**config.mk**
```make
export PLATFORM = ihp-sg13g2
export DESIGN_NAME = pulse_stretcher_flat
export DESIGN_NICKNAME = d
export VERILOG_FILES = /design/src/rtl/pulse_stretcher_pkg.sv /design/src/rtl/pulse_stretcher_if.sv /design/src/rtl/pulse_stretcher.sv /design/src/flat_wrapper.sv
export SDC_FILE = /design/constraint.sdc
export NUM_CORES = 1
export LEC_CHECK = 0
export ABC_AREA = 1
export BUFFER_PORTS_ARGS = -buffer_cell sg13g2_buf_4
export CAP_MARGIN = 10
export CORE_AREA = 30 30 93 96
export CTS_CLUSTER_SIZE = 4
export DETAILED_ROUTE_END_ITERATION = 6
export DIE_AREA = 0 0 123 126
export GPL_ROUTABILITY_DRIVEN = 0
export GPL_TIMING_DRIVEN = 0
export PLACE_DENSITY = 0.44
export SLEW_MARGIN = 40
export SYNTH_ARGS = -nofsm -noshare
export SYNTH_HDL_FRONTEND = slang
export SYNTH_SLANG_ARGS = --single-unit
```
**constraint.sdc**
```tcl
create_clock -name clk -period 1.1 [get_ports clk]
set_input_delay 0.055 -clock clk [delete_from_list [all_inputs] [get_ports clk]]
set_output_delay 0.055 -clock clk [all_outputs]
set_load 0.01 [all_outputs]
```
**src/rtl/pulse_stretcher_pkg.sv**
```systemverilog
// Shared types and sizing helpers for the pulse stretcher slice.
package pulse_stretcher_pkg;

   typedef enum logic [1:0] {
      IDLE = 2'd0,
      HIGH = 2'd1,
      GAP  = 2'd2
   } state_t;

   function automatic int unsigned max_u(input int unsigned a, input int unsigned b);
      return (a > b) ? a : b;
   endfunction

   // Bits needed to hold 0..n-1, never less than one.
   function automatic int unsigned width_for(input int unsigned n);
      return (n <= 2) ? 1 : $clog2(n);
   endfunction

endpackage

```
**src/rtl/pulse_stretcher_if.sv**
```systemverilog
// Event-in / stretched-level-out bundle between the pulse source and the stretcher.
interface pulse_stretcher_if
   import pulse_stretcher_pkg::*;
#(
   parameter int QUEUE_MAX = 3
);
   localparam int PW = width_for(QUEUE_MAX + 1);

   logic          pulse;
   logic          level;
   logic          busy;
   logic [PW-1:0] pending;
   logic          overflow;

   modport master (output pulse, input level, busy, pending, overflow);
   modport slave  (input pulse, output level, busy, pending, overflow);
endinterface

```
**src/rtl/pulse_stretcher.sv**
```systemverilog
// Stretches single-cycle pulses into fixed-width level windows with a guaranteed gap
// and a saturating pending queue. Define PULSE_STRETCH_RETRIG_EN to retrigger in HIGH.
module pulse_stretcher
   import pulse_stretcher_pkg::*;
#(
   parameter int HIGH_CYCLES = 4,
   parameter int GAP_CYCLES  = 2,
   parameter int QUEUE_MAX   = 3
) (
   input  logic              clk,
   input  logic              reset,
   pulse_stretcher_if.slave  bus
);
   localparam int TW = width_for(max_u(HIGH_CYCLES, GAP_CYCLES));
   localparam int PW = width_for(QUEUE_MAX + 1);
   localparam logic [TW-1:0] T_HIGH = TW'(HIGH_CYCLES - 1);
   localparam logic [TW-1:0] T_GAP  = TW'(GAP_CYCLES - 1);
   localparam logic [PW-1:0] P_MAX  = PW'(QUEUE_MAX);
`ifdef PULSE_STRETCH_RETRIG_EN
   localparam bit RETRIG = 1'b1;
`else
   localparam bit RETRIG = 1'b0;
`endif

   state_t        state_q, state_d;
   logic [TW-1:0] timer_q, timer_d;
   logic [PW-1:0] pending_q, pending_d;
   logic          level_q, busy_q, overflow_q, overflow_d;
   logic          gap_exit, queue_req;

   assign gap_exit  = (state_q == GAP) && (timer_q == '0);
   assign queue_req = bus.pulse && ((state_q == GAP) || ((state_q == HIGH) && !RETRIG));

   // NOTE: sequential state uses <= so every register samples pre-edge values.
   always_ff @(posedge clk or posedge reset) begin
      if (reset) begin
         state_q    <= IDLE;
         timer_q    <= '0;
         pending_q  <= '0;
         level_q    <= 1'b0;
         busy_q     <= 1'b0;
         overflow_q <= 1'b0;
      end else begin
         state_q    <= state_d;
         timer_q    <= timer_d;
         pending_q  <= pending_d;
         level_q    <= (state_d == HIGH);
         busy_q     <= (state_d != IDLE);
         overflow_q <= overflow_d;
      end
   end

   // NOTE: defaults first so no path through the case leaves a latch behind.
   always_comb begin
      state_d = state_q;
      timer_d = timer_q;
      unique case (state_q)
         IDLE: begin
            if (bus.pulse) begin
               state_d = HIGH;
               timer_d = T_HIGH;
            end
         end
         HIGH: begin
`ifdef PULSE_STRETCH_RETRIG_EN
            if (bus.pulse) begin
               timer_d = T_HIGH;
            end else if (timer_q == '0) begin
               state_d = GAP;
               timer_d = T_GAP;
            end else begin
               timer_d = timer_q - TW'(1);
            end
`else
            if (timer_q == '0) begin
               state_d = GAP;
               timer_d = T_GAP;
            end else begin
               timer_d = timer_q - TW'(1);
            end
`endif
         end
         GAP: begin
            if (timer_q == '0) begin
               if ((pending_q != '0) || bus.pulse) begin
                  state_d = HIGH;
                  timer_d = T_HIGH;
               end else begin
                  state_d = IDLE;
                  timer_d = '0;
               end
            end else begin
               timer_d = timer_q - TW'(1);
            end
         end
         default: begin
            state_d = IDLE;
            timer_d = '0;
         end
      endcase
   end

   // At GAP exit a pulse replaces the dequeued event, so that edge can never overflow.
   always_comb begin
      pending_d  = pending_q;
      overflow_d = 1'b0;
      if (gap_exit) begin
         if ((pending_q != '0) && !bus.pulse)
            pending_d = pending_q - PW'(1);
      end else if (queue_req) begin
         if (pending_q == P_MAX)
            overflow_d = 1'b1;
         else
            pending_d = pending_q + PW'(1);
      end
   end

   assign bus.level    = level_q;
   assign bus.busy     = busy_q;
   assign bus.pending  = pending_q;
   assign bus.overflow = overflow_q;

endmodule

```
**src/flat_wrapper.sv**
```systemverilog
// flat-port wrapper written by rule: the top's interface ports become plain ports
module pulse_stretcher_flat import pulse_stretcher_pkg::*;
#(
   parameter int HIGH_CYCLES = 4,
   parameter int GAP_CYCLES  = 2,
   parameter int QUEUE_MAX   = 3
)
  (clk, reset, bus_pulse, bus_level, bus_busy, bus_pending, bus_overflow);
  pulse_stretcher_if #(.QUEUE_MAX(QUEUE_MAX)) bus_i ();
  input  logic clk;
  input  logic reset;
  input wire logic [$bits(bus_i.pulse)-1:0] bus_pulse;
  output wire logic [$bits(bus_i.level)-1:0] bus_level;
  output wire logic [$bits(bus_i.busy)-1:0] bus_busy;
  output wire logic [$bits(bus_i.pending)-1:0] bus_pending;
  output wire logic [$bits(bus_i.overflow)-1:0] bus_overflow;
  assign bus_i.pulse = bus_pulse;
  assign bus_level = bus_i.level;
  assign bus_busy = bus_i.busy;
  assign bus_pending = bus_i.pending;
  assign bus_overflow = bus_i.overflow;
  pulse_stretcher #(.HIGH_CYCLES(HIGH_CYCLES), .GAP_CYCLES(GAP_CYCLES), .QUEUE_MAX(QUEUE_MAX)) u_core (.clk(clk), .reset(reset), .bus(bus_i));
endmodule
```
==> results of run 1 <==
-- metrics by stage --
| step | cell area, µm² | hold slack (ps) | setup WS, ps |
|---|---|---|---|
| after global placement | 876 | 283 | 282 |
| final | 904 | 112 | 272 |
| after floorplan | 775 | 168 | 358 |
| after global routing | 904 | 126 | 206 |
| after CTS | 904 | 123 | 259 |
| after detailed placement | 876 | 283 | 282 |
-- power by group --
| group | internal [mW] | total [mW] | switching (mW) |
|---|---|---|---|
| Clock | 0.0539 | 0.114 | 0.0600 |
| Sequential | 0.570 | 0.640 | 0.0699 |
| Combinational | 0.197 | 0.426 | 0.229 |
| Total | 0.821 | 1.18 | 0.359 |
-- cell usage in the layout (no fill, tap or decap) --
cell / count
nand2_1: 12
dfrbpq_1: 8
buf_4: 7
inv_1: 6
nor2_1: 5
nand2_2: 4
nand3_1: 4
inv_2: 3
buf_2: 3
xnor2_1: 2
nor2_2: 2
nand2b_1: 2
o21ai_1: 2
a21oi_1: 2
a22oi_1: 1
nor3_1: 1
-- final cells by class --
| type | count | area (µm²) | share of cell area |
|---|---|---|---|
| Multi-Input combinational cell | 37 | 328 | 0.363 |
| Clock buffer | 3 | 27.2 | 0.0301 |
| Inverter | 9 | 54.4 | 0.0602 |
| Timing Repair Buffer | 7 | 102 | 0.112 |
| Sequential cell | 8 | 392 | 0.434 |
-- flip-flops by register name, summed over array words and instances, names as in the netlist --
signal               count
u_core.timer_q           2
u_core.state_q           2
u_core.bus.pending       2
u_core.bus.overflow      1
u_core.bus.busy          1
-- routing by layer --
layer / share of wire / wire, µm / GRT usage / vias up
Metal4: 0.0015 / 2 / 0 / 0
Metal3: 0.40 / 528 / 0.0173 / 2
Metal5: 0 / 0 / 0 / -
Metal1: - / - / - / 193
Metal2: 0.60 / 789 / 0.0350 / 150
-- worst max path at each step --
stage / cells past startpoint / slack [ps] / end
6_report: 5 / 270 / u_core.state_q[0]
5_1_grt: 5 / 210 / u_core.state_q[0]
4_1_cts: 5 / 260 / u_core.state_q[0]
3_5_place_dp: 5 / 280 / u_core.state_q[0]
3_3_place_gp: 5 / 280 / u_core.state_q[0]
2_1_floorplan: 8 / 360 / u_core.bus.pending[1]
-- tightest hold or removal path, delay by kind of cell --
kind,cells,cell delay (ps)
simple gates,1,50
buf+inv,2,120
-- kinds of logic after synthesis --
family,Yosys count,synth area share
AND/OR/NAND/NOR,30,0.326
AO/OA/AOI/OAI,5,0.0608
XOR/XNOR,2,0.0375
buffers and inverters,9,0.0703
flip-flops,8,0.506
==> out/metrics.yaml, run 1 <==
pwr:
  power_mw: 1.18
  powerDensity_nw_per_um2: 1310
  p_leak_nw: 197
  ir_drop_mv: 4.00
place:
  portBuffers: 7
  dp_hpwl_um: 1070
  dp.cells: 61
cells_and_area:
  fillCellCount: 289
  layout-drive-gt1-share: 0.297
  antenna_cells: 0
  fin_util: 0.225
  fin_nets: 69
  area_growth_pct: 16.6
  finalNonFillerCells: 64
global_routing:
  grt_pass1_wl_um: 2120
  grt-ovfl-total: 0
  track_usage: 0.0125
  grt_pass1_vias: 341
  grt_max_degree: 9
  grt_antenna_before_repair: 0
clock_tree:
  insertion_delay_ps: 150
  htree_levels: 1
  cts_hold_buffers: 0
  cts_tree: "built"
  post-cts-setup-buffer-count: 0
  cts_root_buf: "buf_2"
  cts_sinks: 8
  cts.repair.resized: 0
  cts.clk_slew.worst_paths_ps: 50
  clockBufferDepth: 2
  cts_inserted_buffers: 3
yosys:
  seq_area_frac_synth: 0.506
  syn-num-nets: 57
  yosysWarnings: 1
  synth_most_common_cell: "nand2_1"
  synth.cell_area_um2: 775
  synth_top_area_share: 0.506
  synthFlopType: "dfrbpq_1"
  synth_seq_cells: 8
  synth.distinct_cells: 14
  synth_top_cells_by_area: "dfrbpq_1, nand2_1, nand2_2, nand3_1, nor2_1"
  avgSynthCellArea_um2: 14.3
  netlist_instances: 54
  synth_top_cells_by_count: "nand2_1, dfrbpq_1, inv_1, nor2_1"
  yosys.area.top_type: "dfrbpq_1"
critical_path:
  critPathLaunchType: "register"
  critPathSlowestCell: "dfrbpq_1"
  r2r-end: "u_core.state_q[0]"
  max_stage_delay_ps: 230
  worst_r2r_path_depth: 5
  startpoint: "u_core.state_q[0]"
  r2r_slack_ps: 270
  cp.arrival_ps: 860
  cp_num_buf_inv: 1
  worstPathMaxFanout: 5
  cp-end-kind: "register"
  path_cells: "inv_2 > nand2_2 > nor2_2 > a22oi_1 > o21ai_1"
  cp.required_ps: 1130
  r2r_start: "u_core.state_q[0]"
  path_delay_family: "flip-flops"
  critical_path_class: "reg -> reg"
drt:
  antenna_left: 0
  vias: 345
  vias_per_cell: 5.39
  wl_um: 1320
  wire_per_inst_um: 20.6
  detail_route.iter0.violations: 3
  drcViolationCount: 0
  drt_first_pass_iters: 4
sta:
  fin_skew_ps: 4.48
  slew-limit-headroom: 0.911
  setup_violations: 0
  tightest_slew_ps: 223
  fmax_mhz: 1210
  period_needed_ps: 828
  hold_viol: 0
  fanout_violations: 0
  report.final.slew_viol_count: 0
  rsz0062_at_grt: "false"
  setup_tns_ps: 0
  post-route-period-util: 0.752
floorplanning:
  core_area_um2: 4010
  row_count: 17
  nWellTaps: 0
  die_h_um: 126
  fp.dieW_um: 123
  dieArea_um2: 15500
  start_util: 0.193
  ioPinCount: 8
run:
  drv_cap: 0
min_path:
  min_to: "u_core.bus.overflow"
  min_path_cells: 3
  hold_start: "bus_pulse"
  hp-class: "in -> reg"
status:
  status: "completed"
No activity file was read; power rests on OpenSTA's default activity.
==> run 2: changes to the inputs <==
==> constraint.sdc (replaced) <==
create_clock -name clk -period 0.85 [get_ports clk]
set_input_delay 0.0425 -clock clk [delete_from_list [all_inputs] [get_ports clk]]
set_output_delay 0.0425 -clock clk [all_outputs]
set_load 0.01 [all_outputs]
==> out/metrics.yaml, run 2 (synthesis gave the netlist of run 1 again) <==
global_routing:
  grt_max_degree: 9  # unchanged
  track_usage: 0.0125  # unchanged
  grt-ovfl-total: 0  # unchanged
  grt_antenna_before_repair: 0  # unchanged
  grt_pass1_vias: 341  # unchanged
  grt_pass1_wl_um: 2120  # unchanged
drt:
  drt_first_pass_iters: 4  # unchanged
  vias: 370  # +7.2%
  detail_route.iter0.violations: 3  # unchanged
  wl_um: 1360  # +2.7%
  drcViolationCount: 0  # unchanged
  antenna_left: 0  # unchanged
  vias_per_cell: 5.44  # +0.94%
  wire_per_inst_um: 19.9  # -3.3%
pwr:
  ir_drop_mv: 6.84  # +71%
  power.switching_uw: 482  # +34%
  sw_frac_of_total: 0.304  # -0.000509
  combPwrFrac: 0.374  # +0.013
  p_clk_frac: 0.093  # -0.004
  p_int_mw: 1.11  # +35%
  powerDensity_nw_per_um2: 1680  # +29%
  power_mw: 1.59  # +35%
  pwr-share-seq: 0.533  # -0.009
  p_leak_nw: 194  # -1.2%
cells_and_area:
  final_common_cell: "nand2_1"
  area_growth_pct: 21.8
  layout-drive-gt1-share: 0.353  # +0.0561
  antenna_cells: 0  # unchanged
  finalNonFillerCells: 68  # +6.3%
  fin_util: 0.235  # +0.00995
  fin_nets: 73  # +5.8%
  final_cell_mix: "nand2_1, buf_4, inv_1"
  final_area_um2: 943  # +4.4%
floorplanning:
  start_util: 0.193  # unchanged
  row_count: 17  # unchanged
  ioPinCount: 8  # unchanged
  nWellTaps: 0  # unchanged
  fp.dieW_um: 123  # unchanged
  die_h_um: 126  # unchanged
  core_area_um2: 4010  # unchanged
  dieArea_um2: 15500  # unchanged
clock_tree:
  clockBufferDepth: 2  # unchanged
  cts_sinks: 8  # unchanged
  htree_levels: 1  # unchanged
  cts_hold_buffers: 0  # unchanged
  insertion_delay_ps: 150  # about the same
  cts.clk_slew.worst_paths_ps: 50  # about the same
  cts_inserted_buffers: 3  # unchanged
  cts_tree: "built"
  cts_root_buf: "buf_2"
sta:
  fanout_violations: 0  # unchanged
  fin_hold_ws_ps: 102  # -10.4 ps
  tightest_slew_ps: 226  # +3.06 ps
  fin_skew_ps: 4.69  # +0.209 ps
  setup_violations: 0  # unchanged
  period_needed_ps: 800  # -28.1 ps
  post-route-period-util: 0.941  # +0.188
  fmax_mhz: 1250  # +3.5%
  hold_viol: 0  # unchanged
  setup_tns_ps: 0  # unchanged
  slew-limit-headroom: 0.910  # -0.00122
  report.final.slew_viol_count: 0  # unchanged
  layout_setup_ws_ps: 50.4  # -222 ps
critical_path:
  cp.required_ps: 880  # -250 ps
  cp-end-kind: "register"
  critPathSlowestCell: "dfrbpq_2"
  worstPathMaxFanout: 5  # unchanged
  critPathLaunchType: "register"
  max_stage_delay_ps: 220  # about the same
  path_cells: "inv_2 > nand2_2 > nor2_2 > a22oi_1 > o21ai_1"
  critical_path_class: "reg -> reg"
  path_delay_family: "flip-flops"
  cp.arrival_ps: 830  # -30 ps
  cp_num_buf_inv: 1  # unchanged
run:
  drv_cap: 0  # unchanged
place:
  dp.cells: 61  # unchanged
  placed_area_um2: 876  # unchanged
  portBuffers: 7  # unchanged
  dp_hpwl_um: 1070  # unchanged
  pre_cts_slack_ps: 32.5  # -250 ps
status:
  status: "completed"
min_path:
  hp-class: "in -> reg"
## run 2: cell types whose count changed in the layout (fill, tap and decap cells not counted)
cell	previous run	this run
buf_1	0	4
dfrbpq_1	8	4
dfrbpq_2	0	4
nor2_1	5	4
nor2_2	2	3
## run 2: power groups by stage
stage / combinational (mW) / clock, mW / sequential (mW)
floorplan: 0.347 / 0 / 0.834
global placement: 0.564 / 0 / 0.836
detailed placement: 0.563 / 0 / 0.837
CTS: 0.567 / 0.152 / 0.831
global route: 0.665 / 0.167 / 0.860
finish: 0.594 / 0.148 / 0.847
## run 2: what timing repair did
item                                   in CTS  in global routing
endpoints found under the hold margin       0                  0
setup buffers                               0                  4
setup endpoints to repair                   0                  7
gates resized for setup                     0                  5
## run 2: metal layers
layer / vias to the layer above / wire, µm / GRT usage
Metal1: 201 / - / -
Metal3: 6 / 533 / 0.0173
Metal4: 0 / 10 / 0
Metal2: 163 / 812 / 0.0350
Metal5: - / 0 / 0
## run 2: path summary, 6_finish.rpt
check	startpoint	to	slack, ps	cells past startpoint
setup / recovery	u_core.state_q[0]	u_core.state_q[0]	50	5
min in group asynchronous	reset	u_core.timer_q[1]	280	2
hold reg to reg	u_core.bus.pending[1]	u_core.bus.pending[1]	350	2
setup reg to reg	u_core.state_q[0]	u_core.state_q[0]	50	5
max in group asynchronous	reset	u_core.bus.pending[1]	550	2
hold / removal	bus_pulse	u_core.bus.overflow	100	3
## run 2: layout make-up
class | instances | area (µm²)
multi-input cells | 37 | 332
fillers | 290 | 3070
repair buffers | 11 | 131
flip-flops and latches | 8 | 399
inverters | 9 | 54.4
clock buffers | 3 | 27.2
## run 2: tightest hold or removal path: stages
cell    delay (ps)
buf_4           60
inv_1           60
nor3_1          50
